`config.mk`:
```
export PLATFORM = asap7
export DESIGN_NAME = soda_vend_controller
export DESIGN_NICKNAME = d
export VERILOG_FILES = /design/src/rtl/vend_pkg.sv /design/src/rtl/vend_sat_counter.sv /design/src/rtl/soda_vend_controller.sv
export SDC_FILE = /design/constraint.sdc
export NUM_CORES = 1
export LEC_CHECK = 0
export BUFFER_PORTS_ARGS = -buffer_cell BUFx2_ASAP7_75t_R
export CAP_MARGIN = 0
export CORE_MARGIN = 1.5
export CORE_UTILIZATION = 27
export CORNER = BC
export DETAILED_ROUTE_END_ITERATION = 12
export GPL_ROUTABILITY_DRIVEN = 0
export PLACE_DENSITY_LB_ADDON = 0.1
export SLEW_MARGIN = 10
export SYNTH_ARGS = -nofsm -noshare
export SYNTH_HDL_FRONTEND = slang
export SYNTH_SLANG_ARGS = --single-unit
export TNS_END_PERCENT = 5
```
`constraint.sdc`:
```
# times in ps, capacitances in fF
create_clock -name clk -period 360 [get_ports clk]
set_input_delay 90 -clock clk [delete_from_list [all_inputs] [get_ports clk]]
set_output_delay 90 -clock clk [all_outputs]
set_load 2 [all_outputs]
```
`src/rtl/vend_pkg.sv`:
```
// Shared types and constants for the soda vending controller slice.
// Machine states are plain 2-bit constants; soda choices are an enum.
package vend_pkg;

  localparam int CLK_HZ       = 100;
  localparam int SODA_PRICE_C = 70;

  typedef logic [1:0] state_t;
  localparam state_t IDLE     = 2'd0;
  localparam state_t WAIT_SEL = 2'd1;
  localparam state_t VEND     = 2'd2;

  typedef enum logic [1:0] {
    SODA_A = 2'd0,
    SODA_B = 2'd1,
    SODA_C = 2'd2
  } soda_t;

  // A wins over B, B over C; only called when at least one press is present.
  function automatic soda_t pick_soda(input logic press_a, input logic press_b);
    if (press_a) return SODA_A;
    else if (press_b) return SODA_B;
    else return SODA_C;
  endfunction

endpackage

```
`src/rtl/vend_sat_counter.sv`:
```
// Saturating up-counter with enable; holds at all-ones instead of wrapping.
module vend_sat_counter #(
  parameter int CNT_W = 8
) (
  input  logic             clk,
  input  logic             reset_n,
  input  logic             inc,
  output logic [CNT_W-1:0] cnt
);

  always_ff @(posedge clk or negedge reset_n) begin
    if (!reset_n) begin
      cnt <= '0;
    end else if (inc && (cnt != {CNT_W{1'b1}})) begin
      cnt <= cnt + 1'b1;
    end
  end

endmodule

```
`src/rtl/soda_vend_controller.sv`:
```
// Soda selection / vend-window controller downstream of the coin accumulator.
// Vend lines, coin_inhibit and busy are registered from the next-state decode.
module soda_vend_controller
  import vend_pkg::*;
#(
  parameter int VEND_CYCLES = CLK_HZ,
  parameter int CNT_W       = 8
) (
  input  logic             clk,
  input  logic             reset_n,
  input  logic             credit_ok,
  input  logic             sel_a,
  input  logic             sel_b,
  input  logic             sel_c,
  output logic             a_o,
  output logic             b_o,
  output logic             c_o,
  output logic             coin_inhibit,
  output logic             busy,
  output logic [CNT_W-1:0] cnt_a,
  output logic [CNT_W-1:0] cnt_b,
  output logic [CNT_W-1:0] cnt_c
);

  localparam int TW = (VEND_CYCLES > 1) ? $clog2(VEND_CYCLES) : 1;
  localparam logic [TW-1:0] TIMER_LOAD = TW'(VEND_CYCLES - 1);

  state_t        state;
  state_t        next_state;
  soda_t         choice;
  soda_t         next_choice;
  logic [TW-1:0] timer;
  logic          pending;
  logic          sel_a_prev;
  logic          sel_b_prev;
  logic          sel_c_prev;
  logic          press_a;
  logic          press_b;
  logic          press_c;
  logic          any_press;
  logic          timer_done;
  logic          sel_fire;

  assign press_a    = sel_a & ~sel_a_prev;
  assign press_b    = sel_b & ~sel_b_prev;
  assign press_c    = sel_c & ~sel_c_prev;
  assign any_press  = press_a | press_b | press_c;
  assign timer_done = (timer == '0);
  assign sel_fire   = (state == WAIT_SEL) && any_press;

  // A credit pulse on the final vend cycle counts as pending, so no coin is lost.
  always_comb begin
    next_state  = state;
    next_choice = choice;
    case (state)
      IDLE: begin
        if (credit_ok) next_state = WAIT_SEL;
      end
      WAIT_SEL: begin
        if (any_press) begin
          next_state  = VEND;
          next_choice = pick_soda(press_a, press_b);
        end
      end
      VEND: begin
        if (timer_done) next_state = (pending || credit_ok) ? WAIT_SEL : IDLE;
      end
      default: next_state = IDLE;
    endcase
  end

  always_ff @(posedge clk or negedge reset_n) begin
    if (!reset_n) begin
      state        <= IDLE;
      choice       <= SODA_A;
      timer        <= '0;
      pending      <= 1'b0;
      sel_a_prev   <= 1'b0;
      sel_b_prev   <= 1'b0;
      sel_c_prev   <= 1'b0;
      a_o          <= 1'b0;
      b_o          <= 1'b0;
      c_o          <= 1'b0;
      coin_inhibit <= 1'b0;
      busy         <= 1'b0;
    end else begin
      state      <= next_state;
      choice     <= next_choice;
      sel_a_prev <= sel_a;
      sel_b_prev <= sel_b;
      sel_c_prev <= sel_c;

      if (sel_fire) begin
        timer <= TIMER_LOAD;
      end else if ((state == VEND) && !timer_done) begin
        timer <= timer - 1'b1;
      end

      if (state == VEND) begin
        pending <= timer_done ? 1'b0 : (pending | credit_ok);
      end else begin
        pending <= 1'b0;
      end

      a_o          <= (next_state == VEND) && (next_choice == SODA_A);
      b_o          <= (next_state == VEND) && (next_choice == SODA_B);
      c_o          <= (next_state == VEND) && (next_choice == SODA_C);
      coin_inhibit <= (next_state == VEND);
      busy         <= (next_state != IDLE);
    end
  end

  logic inc_a;
  logic inc_b;
  logic inc_c;

  assign inc_a = sel_fire & press_a;
  assign inc_b = sel_fire & ~press_a & press_b;
  assign inc_c = sel_fire & ~press_a & ~press_b & press_c;

  vend_sat_counter #(.CNT_W(CNT_W)) u_cnt_a (
    .clk    (clk),
    .reset_n(reset_n),
    .inc    (inc_a),
    .cnt    (cnt_a)
  );

  vend_sat_counter #(.CNT_W(CNT_W)) u_cnt_b (
    .clk    (clk),
    .reset_n(reset_n),
    .inc    (inc_b),
    .cnt    (cnt_b)
  );

  vend_sat_counter #(.CNT_W(CNT_W)) u_cnt_c (
    .clk    (clk),
    .reset_n(reset_n),
    .inc    (inc_c),
    .cnt    (cnt_c)
  );

endmodule

```
`asap7_excerpts/config.mk`:
```
# Some lines of asap7/config.mk
# The design's config.mk overrides what is set with ?=.
export DONT_USE_CELLS          = *x1p*_ASAP7* *xp*_ASAP7*
export DONT_USE_CELLS          += SDF* ICG*
export PLACE_DENSITY ?= 0.60
export MIN_ROUTING_LAYER       ?= M2
export MIN_CLK_ROUTING_LAYER   ?= M4
export MAX_ROUTING_LAYER       ?= M7
```
`asap7_excerpts/tech.lef`:
```
# Some lines of asap7/lef/asap7_tech_1x_201209.lef
LAYER M1
  TYPE ROUTING ;
  DIRECTION VERTICAL ;
  PITCH 0.036 ;
  WIDTH 0.018 ;
END M1
LAYER M2
  TYPE ROUTING ;
  DIRECTION HORIZONTAL ;
  WIDTH 0.018 ;
  PITCH 0.045 0.036 ;
END M2
LAYER M3
  TYPE ROUTING ;
  DIRECTION VERTICAL ;
  PITCH 0.036 ;
  WIDTH 0.018 ;
END M3
LAYER M4
  TYPE ROUTING ;
  DIRECTION HORIZONTAL ;
  PITCH 0.048 ;
  WIDTH 0.024 ;
END M4
LAYER M5
  TYPE ROUTING ;
  DIRECTION VERTICAL ;
  PITCH 0.048 ;
  WIDTH 0.024 ;
END M5
LAYER M6
  TYPE ROUTING ;
  DIRECTION HORIZONTAL ;
  PITCH 0.064 ;
  WIDTH 0.032 ;
END M6
LAYER M7
  TYPE ROUTING ;
  DIRECTION VERTICAL ;
  PITCH 0.064 ;
  WIDTH 0.032 ;
  TYPE ROUTING ;
  DIRECTION VERTICAL ;
END M7
# Some lines of asap7/lef/asap7sc7p5t_28_R_1x_220121a.lef
SITE asap7sc7p5t
  CLASS CORE ;
  SIZE 0.054 BY 0.270 ;
END asap7sc7p5t
```
`asap7_excerpts/setRC.tcl`:
```
# Some lines of asap7/setRC.tcl
# kohm/um and fF/um, for estimates until the routed wires are extracted.
set_layer_rc -layer M2 -resistance 4.62311E-02 -capacitance 1.84542E-01
set_layer_rc -layer M3 -resistance 3.63251E-02 -capacitance 1.53955E-01
set_layer_rc -layer M4 -resistance 2.03083E-02 -capacitance 1.89434E-01
set_layer_rc -layer M5 -resistance 1.93005E-02 -capacitance 1.71593E-01
set_layer_rc -layer M6 -resistance 1.18619E-02 -capacitance 1.76146E-01
set_layer_rc -layer M7 -resistance 1.25311E-02 -capacitance 1.47030E-01
set_wire_rc -signal -resistance 3.23151E-02 -capacitance 1.73323E-01
set_wire_rc -clock -resistance 5.13971E-02 -capacitance 1.44549E-01
```
`asap7_excerpts/cells.lib`:
```
/* Parts of the Liberty data used for synthesis and timing (excerpt, values as in the source).
   Cells: for some kinds of gate, the type with the most total area after synthesis. Some cells of
   the worst setup path after synthesis are included. Delay tables are given for some arcs of that
   path, cut to the rows and columns near its slews and loads. Further tables are examples, with
   their first few index points only. All files have the units and conditions of the first. Other
   cells, attributes and tables are omitted. */
/* asap7/lib/NLDM/asap7sc7p5t_INVBUF_RVT_FF_nldm_220122.lib.gz */
library (asap7sc7p5t_INVBUF_RVT_FF_nldm_211120) {
  delay_model : table_lookup;
  capacitive_load_unit (1,ff);
  leakage_power_unit : "1pW";
  time_unit : "1ps";
  voltage_unit : "1V";
  nom_temperature : 0;
  nom_voltage : 0.77;
  operating_conditions (PVT_0P77V_0C) {
    process : 1;
    temperature : 0;
    voltage : 0.77;
  }
  cell (INVx1_ASAP7_75t_R) {
    area : 0.04374;
    leakage_power () {
      value : 32.6162;
    }
    pin (Y) {
      direction : output;
      function : "!A";
      max_capacitance : 46.08;
    }
    pin (A) {
      direction : input;
      capacitance : 0.683716;
    }
  }
}
/* asap7/lib/NLDM/asap7sc7p5t_SIMPLE_RVT_FF_nldm_211120.lib.gz */
library (asap7sc7p5t_SIMPLE_RVT_FF_nldm_250407) {
  lu_table_template (delay_template_7x7) {
    variable_1 : input_net_transition;
    variable_2 : total_output_net_capacitance;
  }
  power_lut_template (power_template_7x7) {
    variable_1 : input_transition_time;
    variable_2 : total_output_net_capacitance;
  }
  cell (AND5x1_ASAP7_75t_R) {
    area : 0.11664;
    pin (Y) {
      direction : output;
      function : "(A * B * C * D * E)";
      max_capacitance : 368.64;
      timing () {
        related_pin : "B";
        timing_sense : positive_unate;
        timing_type : combinational;
        cell_rise (delay_template_7x7) {
          index_1 ("20, 40");
          index_2 ("5.76, 11.52");
          values ( \
            "43.4719, 59.4063", \
            "47.1312, 63.1326" \
          );
        }
      }
      timing () {
        related_pin : "E";
        timing_sense : positive_unate;
        timing_type : combinational;
        cell_rise (delay_template_7x7) {
          index_1 ("5, 10, 20, 40");
          index_2 ("5.76, 11.52");
          values ( \
            "43.2578, 59.1709", \
            "43.8972, 59.8088", \
            "44.9093, 60.8201", \
            "46.409, 62.3741" \
          );
        }
      }
    }
    pin (A) {
      direction : input;
      capacitance : 0.565781;
    }
    pin (B) {
      direction : input;
      capacitance : 0.521039;
    }
    pin (C) {
      direction : input;
      capacitance : 0.519626;
    }
    pin (D) {
      direction : input;
      capacitance : 0.519304;
    }
    pin (E) {
      direction : input;
      capacitance : 0.560405;
    }
  }
  cell (NAND2x1_ASAP7_75t_R) {
    area : 0.08748;
    pin (Y) {
      direction : output;
      function : "(!A) + (!B)";
      max_capacitance : 46.08;
      timing () {
        related_pin : "A";
        timing_sense : negative_unate;
        timing_type : combinational;
        cell_rise (delay_template_7x7) {
          index_1 ("5, 10, 20");
          index_2 ("0.72, 1.44, 2.88");
          values ( \
            "7.75494, 9.7572, 13.6493", \
            "9.39398, 11.4082, 15.3268", \
            "12.2943, 14.6909, 18.764" \
          );
        }
      }
    }
    pin (A) {
      direction : input;
      capacitance : 1.07898;
    }
    pin (B) {
      direction : input;
      capacitance : 1.08055;
    }
  }
  cell (XNOR2x2_ASAP7_75t_R) {
    area : 0.16038;
    cell_leakage_power : 154.365;
    leakage_power () {
      value : 154.365;
    }
    pin (Y) {
      direction : output;
      function : "(A * B) + (!A * !B)";
      max_capacitance : 92.16;
      timing () {
        related_pin : "B";
        timing_sense : non_unate;
        timing_type : combinational;
        cell_rise (delay_template_7x7) {
          index_1 ("10, 20");
          index_2 ("1.44, 2.88, 5.76");
          values ( \
            "21.748, 24.0141, 28.081", \
            "24.3823, 26.647, 30.717" \
          );
        }
      }
      internal_power () {
        related_pin : "B";
        rise_power (power_template_7x7) {
          index_1 ("5, 10, 20");
          index_2 ("1.44, 2.88, 5.76");
          values ( \
            "1.28126, 1.30148, 1.31864", \
            "1.26902, 1.28803, 1.30624", \
            "1.2616, 1.28099, 1.29937" \
          );
        }
      }
    }
    pin (A) {
      direction : input;
      capacitance : 1.08224;
    }
    pin (B) {
      direction : input;
      capacitance : 1.01434;
    }
  }
}
/* asap7/lib/NLDM/asap7sc7p5t_SEQ_RVT_FF_nldm_220123.lib */
library (asap7sc7p5t_SEQ_RVT_FF_nldm_220123) {
  power_lut_template (passive_power_template_7x1) {
    variable_1 : input_transition_time;
  }
  cell (DFFASRHQNx1_ASAP7_75t_R) {
    area : 0.37908;
    leakage_power () {
      value : 190.671;
    }
    pin (QN) {
      direction : output;
      function : "IQN";
      max_capacitance : 46.08;
    }
    pin (CLK) {
      direction : input;
      capacitance : 0.503152;
      internal_power () {
        when : "(!D * !RESETN * !SETN * !QN)";
        rise_power (passive_power_template_7x1) {
          index_1 ("5, 10");
          values ( \
            "0.3345, 0.32966" \
          );
        }
      }
    }
    pin (D) {
      direction : input;
      capacitance : 0.623429;
    }
    pin (RESETN) {
      direction : input;
      capacitance : 0.802909;
    }
    pin (SETN) {
      direction : input;
      capacitance : 1.16446;
    }
    ff (IQN,IQNN) {
      clear : "!SETN";
      clocked_on : "CLK";
      next_state : "!D";
      preset : "!RESETN";
    }
  }
}
```
Cells and area after synthesis, for the excerpt's cell types
{"cell": "DFFASRHQNx1", "n": 43, "total_area_um2": 16.300}
{"cell": "XNOR2x2", "n": 10, "total_area_um2": 1.604}
{"cell": "INVx1", "n": 36, "total_area_um2": 1.575}
{"cell": "NAND2x1", "n": 9, "total_area_um2": 0.787}
{"cell": "AND5x1", "n": 3, "total_area_um2": 0.350}
{"cell": "other types (29)", "n": 110, "total_area_um2": 11.329}
{"cell": "total", "n": 211, "total_area_um2": 31.945}

Worst setup path after synthesis, arc by arc
Ideal clock, no wire load.
{"block": "synth_path_start", "kind": "in2reg", "input_arrival_ps": 90.0}
{"cell": "NAND2x1", "pins": "A to Y", "edges": "fall to rise", "in_slew_ps": 0.0, "output_load_fF": 1.70, "arc_delay_ps": 8.8}
{"cell": "AND5x1", "pins": "E to Y", "edges": "rise to rise", "in_slew_ps": 18.2, "output_load_fF": 4.75, "arc_delay_ps": 41.9}
{"cell": "AND5x1", "pins": "B to Y", "edges": "rise to rise", "in_slew_ps": 35.6, "output_load_fF": 1.01, "arc_delay_ps": 33.1}
{"cell": "XNOR2x2", "pins": "B to Y", "edges": "rise to rise", "in_slew_ps": 14.5, "output_load_fF": 0.62, "arc_delay_ps": 21.6}
{"block": "synth_path_end", "arrival_time_ps": 195.5, "required_ps": 345.3, "slack_ps": 149.8}

==> insert_results.sql <==
INSERT INTO impl_metrics (metric_group, metric, value, unit) VALUES
('drt', 'drt-total-wl', '593', 'um'),
('run', 'maxCapViolCount', '0', ''),
('hold_path', 'worst_hold_path.endpoint', 'choice[0]$_DFF_PN0_', ''),
('critical_path', 'worst-path-max-fanout', '11', ''),
('drt', 'routedWlPerCell', '1.62', 'um'),
('critical_path', 'worst-setup-path-type', 'reg2out', ''),
('sta', 'setup_tns', '0', 'ps'),
('synthesis', 'yosysUniqueCellTypes', '34', ''),
('hold_path', 'hold_depth', '1', ''),
('synthesis', 'syn_area', '31.9', 'sq um'),
('clocking', 'cts_tree', 'built', ''),
('clocking', 'clock_tree.buffer_depth', '2', ''),
('global_routing', 'grt_pass1_wl', '964', 'um'),
('clocking', 'postCtsResizedCells', '0', ''),
('clocking', 'clock_sinks', '43', ''),
('power', 'powerDensity', '17200', 'nW/um^2'),
('critical_path', 'max_stage_delay_cell_worst_path', 'DFFASRHQNx1_ASAP7_75t_R', ''),
('critical_path', 'reg2reg_from', 'state[0]$_DFF_PN0_', ''),
('global_routing', 'first_global_vias', '1986', ''),
('drt', 'routed_via_density', '5.80', ''),
('synthesis', 'yosys-top-cells-area', 'DFFASRHQNx1_ASAP7_75t_R 51%, XNOR2x2_ASAP7_75t_R 5.0%, INVx1_ASAP7_75t_R 4.9%', ''),
('clocking', 'clock-root-buffer', 'BUFx4_ASAP7_75t_R', ''),
('drt', 'drt-pass1-iter-count', '3', ''),
('synthesis', 'post_syn_area_per_cell', '0.151', 'sq um'),
('hold_path', 'hp-start', 'choice[0]$_DFF_PN0_', ''),
('critical_path', 'timing.critical_path.from_type', 'register', ''),
('clocking', 'postCtsSetupRepairBufs', '0', ''),
('clocking', 'post_cts_hold_buffer_count', '0', ''),
('critical_path', 'critPathArrivalTime', '158', 'ps'),
('outcome', 'status', 'complete, no violations', ''),
('global_routing', 'grt.overflow.total', '0', ''),
('synthesis', 'synth.top_cell.area_share', '0.510', ''),
('critical_path', 'critical_path.top_delay_family', 'flip-flops', ''),
('sta', 'tightest_slew', '140', 'ps'),
('sta', 'top_achievable_clock_speed', '4040', 'MHz'),
('clocking', 'path_clk_slew', '18', 'ps'),
('clocking', 'cts-buffers-inserted', '5', ''),
('critical_path', 'path_buf_inv', '2', ''),
('global_routing', 'largest_net_degree_at_the_start_of_global_routing', '44', ''),
('synthesis', 'syn-instance-count', '211', ''),
('sta', 'report.final.hold_viol_count', '0', ''),
('floorplan', 'fp.dieArea', '193', 'sq um'),
('global_routing', 'track_usage', '0.0382', ''),
('drt', 'detailedRoute.firstIterationViolations', '20', ''),
('critical_path', 'worst_reg_to_reg_path_cell_count', '4', ''),
('power', 'p_leak', '0.0201', 'uW'),
('finish', 'insertedDiodeCount', '0', ''),
('drt', 'num_vias', '2118', ''),
('sta', 'rsz0062_at_grt', 'false', ''),
('synthesis', 'ys_ff_latch', '43', ''),
('clocking', 'insertion_delay', '43', 'ps'),
('critical_path', 'critical_path_required', '270', 'ps'),
('synthesis', 'sequential_fraction_of_the_synthesis_area', '0.510', ''),
('critical_path', 'end_kind', 'output port', ''),
('power', 'vdd.ir_drop.worst', '4.44', 'mV'),
('clocking', 'cts-htree-levels', '2', ''),
('synthesis', 'yosysTopAreaCell', 'DFFASRHQNx1_ASAP7_75t_R', ''),
('floorplan', 'number_of_ports_placed_on_the_die_boundary', '35', ''),
('critical_path', 'path_cells', 'INVx2, BUFx2', ''),
('synthesis', 'ys_warn_count', '1', ''),
('floorplan', 'core_area', '114', 'sq um'),
('finish', 'flow.area_growth_from_synthesis', '21.3', '%'),
('floorplan', 'effective_utilization_at_floorplan', '0.280', ''),
('sta', 'final.min_clock_period', '248', 'ps'),
('critical_path', 'r2r_setup_slack', '137', 'ps'),
('floorplan', 'chip_height', '13.9', 'um'),
('drt', 'antenna_violating_nets_post_route', '0', ''),
('hold_path', 'hold_class', 'reg2reg', ''),
('floorplan', 'floorplan.rows', '39', ''),
('place', 'place.detailed.hpwl', '442', 'um'),
('finish', 'final_cell_mix', '43 x DFFASRHQNx1_ASAP7_75t_R, 43 x TIEHIx1_ASAP7_75t_R, 36 x INVx1_ASAP7_75t_R', '');
cell usage after synthesis (3+ instances only):
cell and n:
INVx1_ASAP7_75t_R 36, OA21x2_ASAP7_75t_R 5, OR3x1_ASAP7_75t_R 10, AND3x1_ASAP7_75t_R 14, XNOR2x2_ASAP7_75t_R 10, OAI21x1_ASAP7_75t_R 7
AOI21x1_ASAP7_75t_R 7, DFFASRHQNx1_ASAP7_75t_R 43, NAND2x1_ASAP7_75t_R 9, AO21x1_ASAP7_75t_R 5, OR4x1_ASAP7_75t_R 9, NOR2x1_ASAP7_75t_R 10
AND2x2_ASAP7_75t_R 8, AND4x1_ASAP7_75t_R 5, BUFx2_ASAP7_75t_R 4, OR5x1_ASAP7_75t_R 4, AND5x1_ASAP7_75t_R 3
report_power, final:
part	leakage (uW)	internal, uW	switching, uW
clock	0.000761	64.5	57.5
combinational	0.0142	123	127
sequential	0.00517	234	61.9
total	0.0201	421	246
worst reg2reg max path, stage by stage, from the launching register on:
cell                     delay, ps
DFFASRHQNx1_ASAP7_75t_R         68
INVx1_ASAP7_75t_R               38
AND5x1_ASAP7_75t_R              49
AND5x1_ASAP7_75t_R              36
XNOR2x2_ASAP7_75t_R             22
layer usage:
metal	vias to the layer above	global-route usage	wire, um
M4	24	0.0150	39
M7	-	0	0
M6	0	0	0
M2	1199	0.0875	257
M5	0	0.0150	26
M3	81	0.0705	270
M1	814	-	-
cell families after synthesis:
logic type	count (synthesis)	share of synthesized area
flip-flops	43	0.510
buffers and inverters	44	0.0730
other	1	0.00137
AO/OA/AOI/OAI	32	0.114
AND/OR/NAND/NOR	78	0.236
XOR/XNOR	13	0.0662
worst max path at each step:
stage / start / end / slack [ps] / depth (start not counted)
6_report: coin_inhibit$_DFF_PN0_ / coin_inhibit / 112 / 2
3_3_place_gp: sel_a / u_cnt_b.cnt[5]$_DFFE_PN0P_ / 121 / 5
2_1_floorplan: sel_a / u_cnt_b.cnt[5]$_DFFE_PN0P_ / 150 / 4
3_5_place_dp: sel_a / u_cnt_b.cnt[5]$_DFFE_PN0P_ / 121 / 5
5_1_grt: coin_inhibit$_DFF_PN0_ / coin_inhibit / 105 / 2
4_1_cts: coin_inhibit$_DFF_PN0_ / coin_inhibit / 110 / 2
per-stage QoR:
stage	total power [uW]	cell area, sq um	worst slack, ps	hold slack [ps]	std cells
final	668	38.8	112	40.3	365
after global routing	697	38.8	105	41.5	365
after CTS	676	38.8	110	40.0	365
after detailed placement	554	37.8	121	39.9	358
after global placement	555	37.8	121	39.6	358
after floorplan	504	33.8	150	38.4	253
cell type report:
| class | instances | area [sq um] | area share |
|---|---|---|---|
| flip-flops and latches | 43 | 16.3 | 0.421 |
| repair buffers | 34 | 2.48 | 0.0640 |
| multi-input cells | 123 | 13.3 | 0.342 |
| tie cells | 43 | 1.88 | 0.0485 |
| clock buffers | 7 | 0.919 | 0.0237 |
| well taps | 78 | 2.27 | 0.0587 |
| inverters | 37 | 1.63 | 0.0421 |
state kept, by name, indices dropped and copies added, names as in the netlist:
signal and flops:
b_o 1, sel_c_prev 1, u_cnt_c.cnt 8, a_o 1, pending 1, sel_b_prev 1
busy 1, state 1, coin_inhibit 1, choice 2, c_o 1, sel_a_prev 1
timer 7, u_cnt_a.cnt 8, u_cnt_b.cnt 8
Note: power is estimated with default switching activity, not from simulation.
